### src/rtl/fifo_arb_pkg.sv
// Shared constants for the write-port arbiter: state encoding, counter/index
// widths and the default requester geometry.
package fifo_arb_pkg;

  localparam int CNT_W    = 4;
  localparam int ID_W     = 3;
  localparam int SLOTS    = 1 << ID_W;
  localparam int DEF_NREQ = 4;
  localparam int DEF_DW   = 8;

  localparam logic [0:0] IDLE = 1'b0;
  localparam logic [0:0] XFER = 1'b1;

  // Successor of a requester index with wrap at nreq-1 (compare-and-clear).
  function automatic logic [ID_W-1:0] next_ptr(input logic [ID_W-1:0] id, input int nreq);
    return (id == ID_W'(nreq - 1)) ? '0 : id + ID_W'(1);
  endfunction

endpackage

### src/rtl/rr_pick.sv
// Rotating-priority encoder: first valid requester at or after rr_ptr,
// scanning upward and wrapping at NREQ-1.
module rr_pick
  import fifo_arb_pkg::*;
#(
  parameter int NREQ = DEF_NREQ
) (
  input  logic [NREQ-1:0] req_valid,
  input  logic [ID_W-1:0] rr_ptr,
  output logic            found,
  output logic [ID_W-1:0] idx
);

  localparam int CW = ID_W + 1;

  logic [SLOTS-1:0] valid_ext;
  logic [CW-1:0]    cand;

  assign valid_ext = SLOTS'(req_valid);

  // One extra bit on the candidate keeps rr_ptr+i from overflowing before the modulo.
  always_comb begin
    found = 1'b0;
    idx   = '0;
    cand  = '0;
    for (int i = 0; i < NREQ; i++) begin
      cand = {1'b0, rr_ptr} + CW'(i);
      if (cand >= CW'(NREQ)) cand = cand - CW'(NREQ);
      if (!found && valid_ext[cand[ID_W-1:0]]) begin
        found = 1'b1;
        idx   = cand[ID_W-1:0];
      end
    end
  end

endmodule

### src/rtl/fifo_wr_arbiter.sv
// Round-robin, burst-locked arbiter sharing the FIFO write port among NREQ
// requesters, with a burst cap and an owner-idle timeout.
module fifo_wr_arbiter
  import fifo_arb_pkg::*;
#(
  parameter int NREQ      = DEF_NREQ,
  parameter int DW        = DEF_DW,
  parameter int MAX_BURST = 4,
  parameter int IDLE_TO   = 8
) (
  input  logic               w_clk,
  input  logic               rst_n,
  input  logic [NREQ-1:0]    req_valid,
  input  logic [NREQ*DW-1:0] req_data,
  input  logic [NREQ-1:0]    req_last,
  output logic [NREQ-1:0]    req_ready,
  input  logic               w_full,
  output logic               w_en,
  output logic [DW-1:0]      w_data,
  output logic [2:0]         gnt_id,
  output logic               busy
);

  localparam logic [CNT_W-1:0] BURST_LIM = CNT_W'(MAX_BURST);
  localparam logic [CNT_W-1:0] IDLE_LIM  = CNT_W'(IDLE_TO);

  logic [0:0]       state;
  logic [ID_W-1:0]  rr_ptr;
  logic [CNT_W-1:0] beat_cnt;
  logic [CNT_W-1:0] idle_cnt;

  logic             pick_found;
  logic [ID_W-1:0]  pick_idx;
  logic [SLOTS-1:0] valid_ext;
  logic [SLOTS-1:0] last_ext;
  logic [SLOTS-1:0] ready_ext;
  logic [DW-1:0]    data_arr [SLOTS];
  logic             own_valid;
  logic             own_last;
  logic             beat;
  logic             release_now;

  rr_pick #(.NREQ(NREQ)) u_pick (
    .req_valid (req_valid),
    .rr_ptr    (rr_ptr),
    .found     (pick_found),
    .idx       (pick_idx)
  );

  assign valid_ext = SLOTS'(req_valid);
  assign last_ext  = SLOTS'(req_last);

  always_comb begin
    for (int i = 0; i < SLOTS; i++) data_arr[i] = '0;
    for (int i = 0; i < NREQ; i++) data_arr[i] = req_data[i*DW +: DW];
  end

  // A full FIFO stalls the owner without counting toward either release condition.
  assign busy      = (state == XFER);
  assign own_valid = valid_ext[gnt_id];
  assign own_last  = last_ext[gnt_id];
  assign beat      = busy & own_valid & ~w_full;
  assign ready_ext = beat ? (SLOTS'(1) << gnt_id) : '0;
  assign req_ready = ready_ext[NREQ-1:0];
  assign w_en      = beat;
  assign w_data    = busy ? data_arr[gnt_id] : '0;

  assign release_now = busy &
      ((beat & (own_last | ((beat_cnt + CNT_W'(1)) == BURST_LIM))) |
       (~own_valid & ((idle_cnt + CNT_W'(1)) == IDLE_LIM)));

  always_ff @(posedge w_clk or negedge rst_n) begin
    if (!rst_n) begin
      state    <= IDLE;
      rr_ptr   <= '0;
      gnt_id   <= '0;
      beat_cnt <= '0;
      idle_cnt <= '0;
    end else if (state == IDLE) begin
      if (pick_found) begin
        state    <= XFER;
        gnt_id   <= pick_idx;
        beat_cnt <= '0;
        idle_cnt <= '0;
      end
    end else begin
      if (beat) begin
        beat_cnt <= beat_cnt + CNT_W'(1);
        idle_cnt <= '0;
      end else if (!own_valid) begin
        idle_cnt <= idle_cnt + CNT_W'(1);
      end
      if (release_now) begin
        state  <= IDLE;
        rr_ptr <= next_ptr(gnt_id, NREQ);
      end
    end
  end

endmodule
### config.mk
export PLATFORM = asap7
export DESIGN_NAME = fifo_wr_arbiter
export DESIGN_NICKNAME = d
export VERILOG_FILES = /design/src/rtl/fifo_arb_pkg.sv /design/src/rtl/rr_pick.sv /design/src/rtl/fifo_wr_arbiter.sv
export SDC_FILE = /design/constraint.sdc
export NUM_CORES = 1
export LEC_CHECK = 0
export BUFFER_PORTS_ARGS = -buffer_cell BUFx2_ASAP7_75t_R
export CORE_MARGIN = 1
export CORE_UTILIZATION = 50
export CORNER = BC
export CTS_CLUSTER_DIAMETER = 5
export DETAILED_ROUTE_END_ITERATION = 10
export PLACE_DENSITY = 0.81
export SLEW_MARGIN = 10
export SYNTH_ARGS = -nofsm -noshare
export SYNTH_HDL_FRONTEND = slang
export SYNTH_SLANG_ARGS = --single-unit
### constraint.sdc
# times in ps, capacitances in fF
create_clock -name w_clk -period 265 [get_ports w_clk]
set_input_delay 39.75 -clock w_clk [delete_from_list [all_inputs] [get_ports w_clk]]
set_output_delay 39.75 -clock w_clk [all_outputs]
set_load 5 [all_outputs]
==> results of run 1 <==
==> metrics by stage <==
| stage | area, sq um | utilization | setup slack [ps] | power, mW |
|---|---|---|---|---|
| floorplan | 20.19 | - | 50.47 | 0.7229 |
| global route | 25.27 | 0.6850 | 6.037 | 0.8884 |
| detailed placement | 24.89 | 0.6747 | 39.71 | 0.8107 |
| CTS | 25.18 | 0.6826 | 4.450 | 0.8545 |
| finish | 25.27 | 0.6850 | 12.56 | 0.8578 |
| global placement | 24.89 | 0.6747 | 43.61 | 0.8068 |
==> cells in the mapped netlist (3+ instances only) <==
library cell,number
AO21x1,27
BUFx2,8
OR2x2,10
DFFASRHQNx1,13
NOR2x1,8
AND2x2,20
AND3x1,3
INVx1,20
AND4x1,4
OR4x1,6
OAI21x1,6
BUFx6f,4
OA21x2,5
OA211x2,16
NAND2x1,8
==> cell families (layout without fill, tap and decap cells) <==
kind of cell,Yosys count,count (layout),synth area share
AOI/OAI and AO/OA,64,64,0.3395
DFF,13,13,0.2506
xor gates and xnor gates,1,1,0.008154
buffers and inverters,34,89,0.1105
other,2,14,0.004448
and+or+nand+nor,62,62,0.2869
==> path summary, 6_finish.rpt <==
kind,startpoint,to,cells after the start
max in group asynchronous,rst_n,idle_cnt[2],1
worst min register to register,beat_cnt[2],beat_cnt[2],1
worst max-delay path,gnt_id[1],w_en,6
worst max register to register,gnt_id[1],rr_ptr[0],7
min in group w_clk,req_valid[3],gnt_id[1],4
worst min-delay path,rst_n,beat_cnt[1],1
==> registers in the layout, summed over array words and instances, names as in the netlist <==
| signal | flops |
|---|---|
| rr_ptr | 2 |
| busy | 1 |
| idle_cnt | 4 |
| gnt_id | 2 |
| beat_cnt | 4 |
==> worst max-delay path, delay by kind of cell, from the launching register on <==
kind | cells | cell delay, ps
buf+inv | 3 | 57
simple gates | 2 | 38
compound gates | 1 | 37
flops | 1 | 47
==> what timing repair did <==
| item | CTS | global route |
|---|---|---|
| setup endpoints to repair | 0 | 1 |
| setup buffers | 0 | 1 |
| endpoints found under the hold margin | 0 | 0 |
==> cell type report <==
cell class,count,area (sq um)
tie,14,0.6124
multi-input combinational,127,12.48
tap,44,1.283
sequential,13,4.928
inverter,22,1.006
timing repair buffer,63,4.666
fill,216,11.62
clock buffer,4,0.2916
==> routing by layer <==
metal  routed length (um)  vias to the layer above
M1                      -                      726
M2                    145                      864
M3                    192                      147
M4                     95                       14
M5                     15                        0
M6                      0                        0
M7                      0                        -
==> where the power goes <==
part | switching (mW) | internal [mW]
sequential | 0.0457 | 0.115
clock | 0.0234 | 0.0201
combinational | 0.336 | 0.318
total | 0.405 | 0.453
==> out/qor.txt, run 1 <==
Gr usage total = 0.08629
Sequential-to-total area share from yosys stat = 0.2506
Post-Synthesis Mean Instance Area = 0.1118 sq um
Worst EP arrival = 213 ps
Final clock period utilization by the worst path = 0.9526
Number of placement rows = 22
Main flop type after synthesis = DFFASRHQNx1
Number of global-route vias before repair = 1715
Maximum fanout encountered on the critical timing path = 18
DRC violation total after the first TritonRoute iteration = 38
Global-route M2 utilization = 0.1677
Global Route M3 Usage = 0.1530
Layout overhead on the synthesized area = 28.47%
Synthesized netlist cell count = 176
Total Routed Length = 448 um
Most frequent standard cell in the layout excluding fill and tap cells = BUFx2
Fraction of layout cells with a size suffix above 1 = 0.5062
Leading area contributor after synthesis = DFFASRHQNx1
Clock insertion delay at the later pin of the skew report = 30 ps
Clock root buffer = BUFx2
DRC errors left = 0
Number of optimization iterations in the first detailed-route pass = 2
Power per cell area = 33950 mW/mm^2
Final count of hold timing violations = 0
Final total negative setup slack = 0 ps
R2r setup slk = 46 ps
Longest Clk Path Bufs = 2
Top achievable clock speed = 3961 MHz
Initial Utilization = 0.5332
Peak supply drop = 7.963 mV
Total of flip-flops plus latches after synthesis = 13
Max-capacitance violation count = 0
Hpwl dp = 371.7 um
Top Usage Layer GRT = M2
Vias = 1751
Total grt overflow = 0
Crit path capture type = output pin
Largest stage delay on the critical path = 47 ps
Crit path time final = 252.4 ps
DR vias/cell = 6.101
Category of the worst setup path launch point = flop
Avg WL per Cell = 1.561 um
Critical path class = flop to output pin
Routed Antenna Nets = 0
Final Setup Violations = 0
Clock tree from TritonCTS = done
Slew Limit Headroom = 0.7263
Overall die area = 68.41 sq um
Wire length of the first global-routing pass = 758 um
Number of top-level pins = 60
Worst hold slack = 10.30 ps
Maximum number of pins on one net before global-route repair = 19
Clock slew at the register clock pins of the worst setup and hold paths = 17 ps
Number of standard cells in the layout, taps in and fillers out = 287
Fraction of registers with async set or reset after synthesis = 1.000
Core ar. = 36.89 sq um
Hold crit path type = input pin to asynchronous set/reset pin
Number of max-slew violations in the final report = 0
Critical Path Slowest Stage Cell = DFFASRHQNx1
Number of instances resized during post-cts repair = 0
CTS H-tree depth = 1
Die boundary width = 8.271 um
Count of hold-fix buffers inserted at cts = 0
Cell breakdown of the critical path = BUFx3 -> NAND2x1 -> OA211x2 -> OR3x1 -> INVx3 -> BUFx2
Total CTS buffers = 3
Chip Height = 8.271 um
Worst-margin pin slew = 87.59 ps
Count of placed standard cells including taps = 282
Outcome = finished, final reports clean
Data required time at the worst endpoint = 225 ps
Final net count = 287
Area of the mapped netlist = 19.67 sq um
Antenna diode instance count = 0
Placer's final routability congestion estimate = 0.5418
Share of the synthesized area in the top cell type = 0.2506
Leakage dissipation = 13.97 nW
CTS sink cnt = 13
Setup repair after global routing missed its margin = no
Leading post-synthesis cells by cell area = DFFASRHQNx1, AO21x1, OA211x2, AND2x2, INVx1
Count of distinct cell types in the synthesized netlist = 29
Synthesis Warnings = 1
Setup skew after layout = 2.105 ps
M4 Track Usage GR = 0.07740
Commonest non-fill, non-tap cells in the layout = BUFx2, AO21x1, INVx1, AND2x2, OA211x2
Port Buffer Count = 58
Power figures use the tool's default switching activity.
==> run 2, diff against run 1 <==
--- a/config.mk
+++ b/config.mk
@@ -5,13 +5,15 @@
 export SDC_FILE = /design/constraint.sdc
 export NUM_CORES = 1
 export LEC_CHECK = 0
+export ABC_AREA = 1
 export BUFFER_PORTS_ARGS = -buffer_cell BUFx2_ASAP7_75t_R
 export CORE_MARGIN = 1
-export CORE_UTILIZATION = 50
+export CORE_UTILIZATION = 51
 export CORNER = BC
 export CTS_CLUSTER_DIAMETER = 5
 export DETAILED_ROUTE_END_ITERATION = 10
 export PLACE_DENSITY = 0.81
+export SETUP_SLACK_MARGIN = 30.0
 export SLEW_MARGIN = 10
 export SYNTH_ARGS = -nofsm -noshare
 export SYNTH_HDL_FRONTEND = slang
==> run 2 against run 1 <==
Against the previous run:
- critical endpoint is now w_data[0]
- routed wire length increased by 5.1%
- clock power increased by 54%
- synthesized area increased by 9.6%
- sequential cell count unchanged
- via count increased by 7.7%
- critical path depth decreased by 1
- highest routed layer unchanged
- clock skew increased by 0.41 ps
- largest power group unchanged
- sequential power about the same
- worst hold slack got worse by 0.96 ps
==> out/qor.txt, run 2 <==
Hold crit path type = input pin to asynchronous set/reset pin
Setup repair after global routing missed its margin = no
Combinational family with the most area after synthesis = simple AND/OR/NAND/NOR gates
Critical path class = flop to output pin
Max-capacitance violation count = 0
Data required time at the worst endpoint = 225 ps
DRC errors left = 0
Count of hold-fix buffers inserted at cts = 0
Family of cells with the greatest summed delay on the critical path = flip-flops
Cell area after layout = 29.36 sq um
Synthesis Warnings = 1
Final Setup Violations = 0
Fraction of layout cells with a size suffix above 1 = 0.4457
Category of the worst setup path launch point = flop
Placer's final routability congestion estimate = 0.5276
Power per cell area = 35830 mW/mm^2
Clock insertion delay at the later pin of the skew report = 32 ps
CTS H-tree depth = 1
R2r setup slk = 46 ps
Sequential-to-total area share from yosys stat = 0.2285
Most used standard cells in the synthesized netlist = NAND2x1, NOR2x1, AO22x1
Setup skew after layout = 2.518 ps
Share of the synthesized area in the top cell type = 0.2285
Final count of hold timing violations = 0
Longest Clk Path Bufs = 2
WL M3 = 208 um
Number of max-slew violations in the final report = 0
Cell area reported after detailed placement = 27.22 sq um
Origin of the critical flop-to-flop path = rr_ptr[0]
Number of global-route vias before repair = 1825
Gr usage total = 0.08245
DRC violation total after the first TritonRoute iteration = 15
Number of placement rows = 23
CTS sink cnt = 13
Port Buffer Count = 58
Clock root buffer = BUFx2
Total CTS buffers = 3
Largest stage delay on the critical path = 55 ps
Avg WL per Cell = 1.505 um
Maximum number of pins on one net before global-route repair = 15
Complex-gate fraction of the synthesized area = 0.3110
Leading registers by flop count = beat_cnt: 4 flops, idle_cnt: 4 flops
Number of top-level pins = 60
Chip Height = 8.502 um
Die boundary width = 8.502 um
M2 routed wirelength after detailed routing = 164 um
Area of the mapped netlist = 21.56 sq um
Worst EP arrival = 190 ps
Total grt overflow = 0
Timing endpoint of the critical path = w_data[0]
Adder-cell share of the synthesized area = 0
Clock slew at the register clock pins of the worst setup and hold paths = 20 ps
Sum of buffers and inverters on the critical path = 2
Core ar. = 39.91 sq um
DR vias/cell = 6.026
Initial Utilization = 0.5404
Total of flip-flops plus latches after synthesis = 13
Outcome = finished, final reports clean
Peak supply drop = 11.86 mV
Main flop type after synthesis = DFFASRHQNx1
Post-layout util = 0.7358
Critical Path Slowest Stage Cell = DFFASRHQNx1
Leading area contributor after synthesis = DFFASRHQNx1
Most frequent standard cell in the layout excluding fill and tap cells = BUFx2
Overall die area = 72.28 sq um
Crit path capture type = output pin
Depth of the most critical reg-to-reg path = 10
Top achievable clock speed = 4360 MHz
Vias = 1886
Synthesized netlist cell count = 180
Final total negative setup slack = 0 ps
Timing startpoint of the critical path = gnt_id[1]
Most repeated cell in the gate-level netlist after synthesis = NAND2x1
Number of optimization iterations in the first detailed-route pass = 3
Fraction of registers with async set or reset after synthesis = 1.000
Routed Antenna Nets = 0
Count of distinct cell types in the synthesized netlist = 29
Antenna diode instance count = 0
Clock tree from TritonCTS = done
Number of stages on the worst setup path = 5
Layout overhead on the synthesized area = 36.17%
Worst-margin pin slew = 85.18 ps
Slew Limit Headroom = 0.7338
M4 wire len = 42 um
Total Routed Length = 471 um
Final clock period utilization by the worst path = 0.8656
Commonest non-fill, non-tap cells in the layout = BUFx2, NAND2x1, BUFx3
Leakage dissipation = 16.56 nW
Wire length of the first global-routing pass = 753 um
XOR/XNOR share of the synthesized area = 0.03719
Leading post-synthesis cells by cell area = DFFASRHQNx1, NAND2x1, AO22x1, OAI21x1, NOR2x1
Hpwl dp = 391.8 um
Crit path time final = 229.4 ps
Worst flop-to-flop path endpoint = beat_cnt[1]
Final net count = 311
Maximum fanout encountered on the critical timing path = 9
Post-Synthesis Mean Instance Area = 0.1198 sq um
Cell breakdown of the critical path = BUFx3 -> AND2x2 -> AO22x1 -> OA21x2 -> BUFx2
Post-synthesis share of cell area spent on and, or, nand and nor gates = 0.3333
==> run 2: cell types whose count changed after synthesis, sizes merged, moves of 12 or more <==
| cell | before | now |
|---|---|---|
| NOR2 | 8 | 20 |
| AO21 | 29 | 2 |
| OA211 | 16 | 1 |
| NAND2 | 8 | 41 |
| AND2 | 20 | 8 |
| AO22 | 1 | 16 |
==> run 2: worst min path at each step <==
stage | end | cells after the start
after floorplan | beat_cnt[0] | 0
after global placement | beat_cnt[3] | 1
after detailed placement | beat_cnt[3] | 1
after CTS | beat_cnt[3] | 1
after global routing | beat_cnt[3] | 1
final | beat_cnt[3] | 1
==> run 2: what timing repair did <==
item / 4_1_cts / 5_1_grt
endpoints found under the setup margin: 13 / 18
setup buffers: 7 / 9
gates resized for setup: 0 / 7
pin swaps: 2 / 2
==> run 2: cells by family (layout without fill, tap and decap cells) <==
| family | count (synthesis) | count (layout) |
|---|---|---|
| AO/OA/AOI/OAI | 57 | 57 |
| XOR/XNOR | 5 | 5 |
| buffers and inverters | 27 | 102 |
| flip-flops | 13 | 13 |
| other | 2 | 14 |
| AND/OR/NAND/NOR | 76 | 76 |
==> run 2: area by class of cell <==
class / count / area [sq um]
fill: 222 / 10.54
multi-input combinational: 138 / 14.87
inverter: 20 / 1.064
sequential: 13 / 4.928
tap: 46 / 1.341
clock buffer: 4 / 0.4520
timing repair buffer: 78 / 6.094
tie: 14 / 0.6124
==> run 2: report_power, final <==
part / switching, mW / internal, mW / leakage, nW
clock: 0.0266 / 0.0406 / 0.359
combinational: 0.473 / 0.351 / 14.7
sequential: 0.0446 / 0.116 / 1.45
==> run 2: per-stage QoR <==
stage               instances  power, mW  setup slack (ps)  hold slack (ps)
floorplan                 192     0.8168             58.64            22.85
global placement          293     0.9114             35.85            42.85
finish                    313      1.052             35.63            9.337
global route              313      1.093             30.30            8.143
CTS                       304      1.010             30.34            9.184
detailed placement        293     0.9151             32.57            43.75
==> run 2: layer usage <==
| metal | vias to the layer above | GRT usage | part of all wire |
|---|---|---|---|
| M7 | - | 0 | 0 |
| M6 | 0 | 0 | 0 |
| M5 | 0 | 0.05063 | 0.12 |
| M4 | 47 | 0.01965 | 0.089 |
| M3 | 122 | 0.1593 | 0.44 |
| M2 | 964 | 0.1756 | 0.35 |
| M1 | 753 | - | - |
==> run 3, diff against run 2 <==
--- a/config.mk
+++ b/config.mk
@@ -7,12 +7,12 @@
 export LEC_CHECK = 0
 export ABC_AREA = 1
 export BUFFER_PORTS_ARGS = -buffer_cell BUFx2_ASAP7_75t_R
+export CORE_ASPECT_RATIO = 0.9
 export CORE_MARGIN = 1
-export CORE_UTILIZATION = 51
+export CORE_UTILIZATION = 27
 export CORNER = BC
 export CTS_CLUSTER_DIAMETER = 5
 export DETAILED_ROUTE_END_ITERATION = 10
-export PLACE_DENSITY = 0.81
 export SETUP_SLACK_MARGIN = 30.0
 export SLEW_MARGIN = 10
 export SYNTH_ARGS = -nofsm -noshare
==> run 3 against run 2 <==
Against the previous run:
- count of clock-buffer cells in the layout unchanged
- routed wire length increased by 2.8%
- register-to-register slack got worse by 2 ps
- clock power decreased by 32%
- utilization decreased by 36 points
- global-route usage decreased by 3.2 points
- non-clock buffer count decreased by 7
- die area increased by 66%
- setup slack improved by 2.1 ps
- combinational power decreased by 4.0%
- cell count increased by 2.9%
- maximum frequency increased by 0.92%
- largest power group unchanged
- highest routed layer unchanged
==> out/qor.txt, run 3 (synthesized netlist as in run 2, its figures left out) <==
Outcome = finished, final reports clean
Port Buffer Count = 58
Chip Height = 10.48 um
Maximum number of pins on one net before global-route repair = 14
Worst flop-to-flop path endpoint = beat_cnt[1]
Top achievable clock speed = 4400 MHz
Hpwl dp = 408.6 um
Commonest non-fill, non-tap cells in the layout = BUFx2, NAND2x1, NOR2x1
Data required time at the worst endpoint = 225 ps
DRC errors left = 0
Crit path capture type = output pin
Core ar. = 78.19 sq um
Number of placement rows = 31
Slew Limit Headroom = 0.8537
CTS H-tree depth = 1
Placer's final routability congestion estimate = 0.5226
Crit path time final = 227.3 ps
Critical path class = flop to output pin
Final count of hold timing violations = 0
FF/Latch Area = 4.928 sq um
Longest Clk Path Bufs = 2
Fill cell count = 388
Clock insertion delay at the later pin of the skew report = 31 ps
Die boundary width = 11.42 um
Number of top-level pins = 60
Clock slew at the register clock pins of the worst setup and hold paths = 19 ps
Total CTS buffers = 3
Antenna diode instance count = 0
Final total negative setup slack = 0 ps
Clock tree from TritonCTS = done
Power per cell area = 34150 mW/mm^2
Initial Utilization = 0.2758
Setup skew after layout = 2.402 ps
Most frequent standard cell in the layout excluding fill and tap cells = BUFx2
Clock root buffer = BUFx2
CTS sink cnt = 13
Number of global-route vias before repair = 1687
Layout overhead on the synthesized area = 34.75%
DRC violation total after the first TritonRoute iteration = 8
Gr usage total = 0.05048
Maximum fanout encountered on the critical timing path = 6
Wire length of the first global-routing pass = 800 um
Number of max-slew violations in the final report = 0
DR vias/cell = 5.590
Peak supply drop = 6.045 mV
Final net count = 304
Total Routed Length = 484 um
Final clock period utilization by the worst path = 0.8576
Setup repair after global routing missed its margin = no
Leading registers by flop count = beat_cnt: 4 flops, idle_cnt: 4 flops
Category of the worst setup path launch point = flop
Cell area reported after detailed placement = 27.69 sq um
Leakage dissipation = 15.96 nW
Final Setup Violations = 0
Max-capacitance violation count = 0
Count of hold-fix buffers inserted at cts = 0
Area of the multi-input gates = 14.87 sq um
Total grt overflow = 0
R2r setup slk = 44 ps
Worst hold slack = 10.68 ps
Number of optimization iterations in the first detailed-route pass = 2
Routed Antenna Nets = 0
Worst-margin pin slew = 46.83 ps
Origin of the critical flop-to-flop path = rr_ptr[0]
Depth of the most critical reg-to-reg path = 9
Overall die area = 119.7 sq um
Fraction of layout cells with a size suffix above 1 = 0.4308
Hold crit path type = input pin to asynchronous set/reset pin
Avg WL per Cell = 1.503 um
Vias = 1800
Cell area after layout = 29.06 sq um
Worst EP arrival = 188 ps
==> run 3: critical path, cell delays in order (launching register included) <==
cell and delay [ps]:
DFFASRHQNx1 47, BUFx6f 17, INVx5 9, NAND2x1 10, AOI21x1 11, OAI21x1 17, INVx4 9, AND2x2 16
BUFx3 16
==> run 3: metal layers <==
metal	up-vias	routed length (um)	global-route usage
M5	0	5	0.009059
M6	0	0	0
M2	959	222	0.1347
M4	9	58	0.01640
M1	739	-	-
M3	93	197	0.08598
M7	-	0	0
==> run 3: stage by stage <==
step	utilization	total power, mW	setup slack (ps)	cells
finish	0.3716	0.9925	37.73	322
global route	0.3716	1.037	31.49	322
CTS	0.3657	0.9851	29.98	318
detailed placement	0.3541	0.9134	41.56	309
global placement	0.3541	0.9122	42.80	309
floorplan	-	0.8168	58.64	192
==> run 3: worst max-delay path by stage <==
stage	slack (ps)	end	start
global route	31	w_data[2]	gnt_id[1]
finish	38	req_ready[1]	gnt_id[0]
CTS	30	req_ready[2]	gnt_id[1]
global placement	43	req_ready[2]	gnt_id[0]
detailed placement	42	req_ready[1]	gnt_id[0]
floorplan	59	beat_cnt[1]	rr_ptr[0]
==> run 3: what timing repair did <==
item                                    in CTS  in global routing
endpoints found under the setup margin      13                 12
setup buffers                                5                  4
pin swaps                                    1                  3
gates resized for setup                      2                  5
==> run 3: power breakdown <==
| group | total, mW | switching, mW | internal (mW) |
|---|---|---|---|
| sequential | 0.156 | 0.0394 | 0.116 |
| clock | 0.0456 | 0.0255 | 0.0201 |
| combinational | 0.791 | 0.466 | 0.326 |
==> run 3: cell type report <==
class,count,area share
clock buffer,4,0.01004
inverter,20,0.03663
multi-input combinational,138,0.5118
sequential,13,0.1696
tap,62,0.06222
tie,14,0.02107
timing repair buffer,71,0.1887
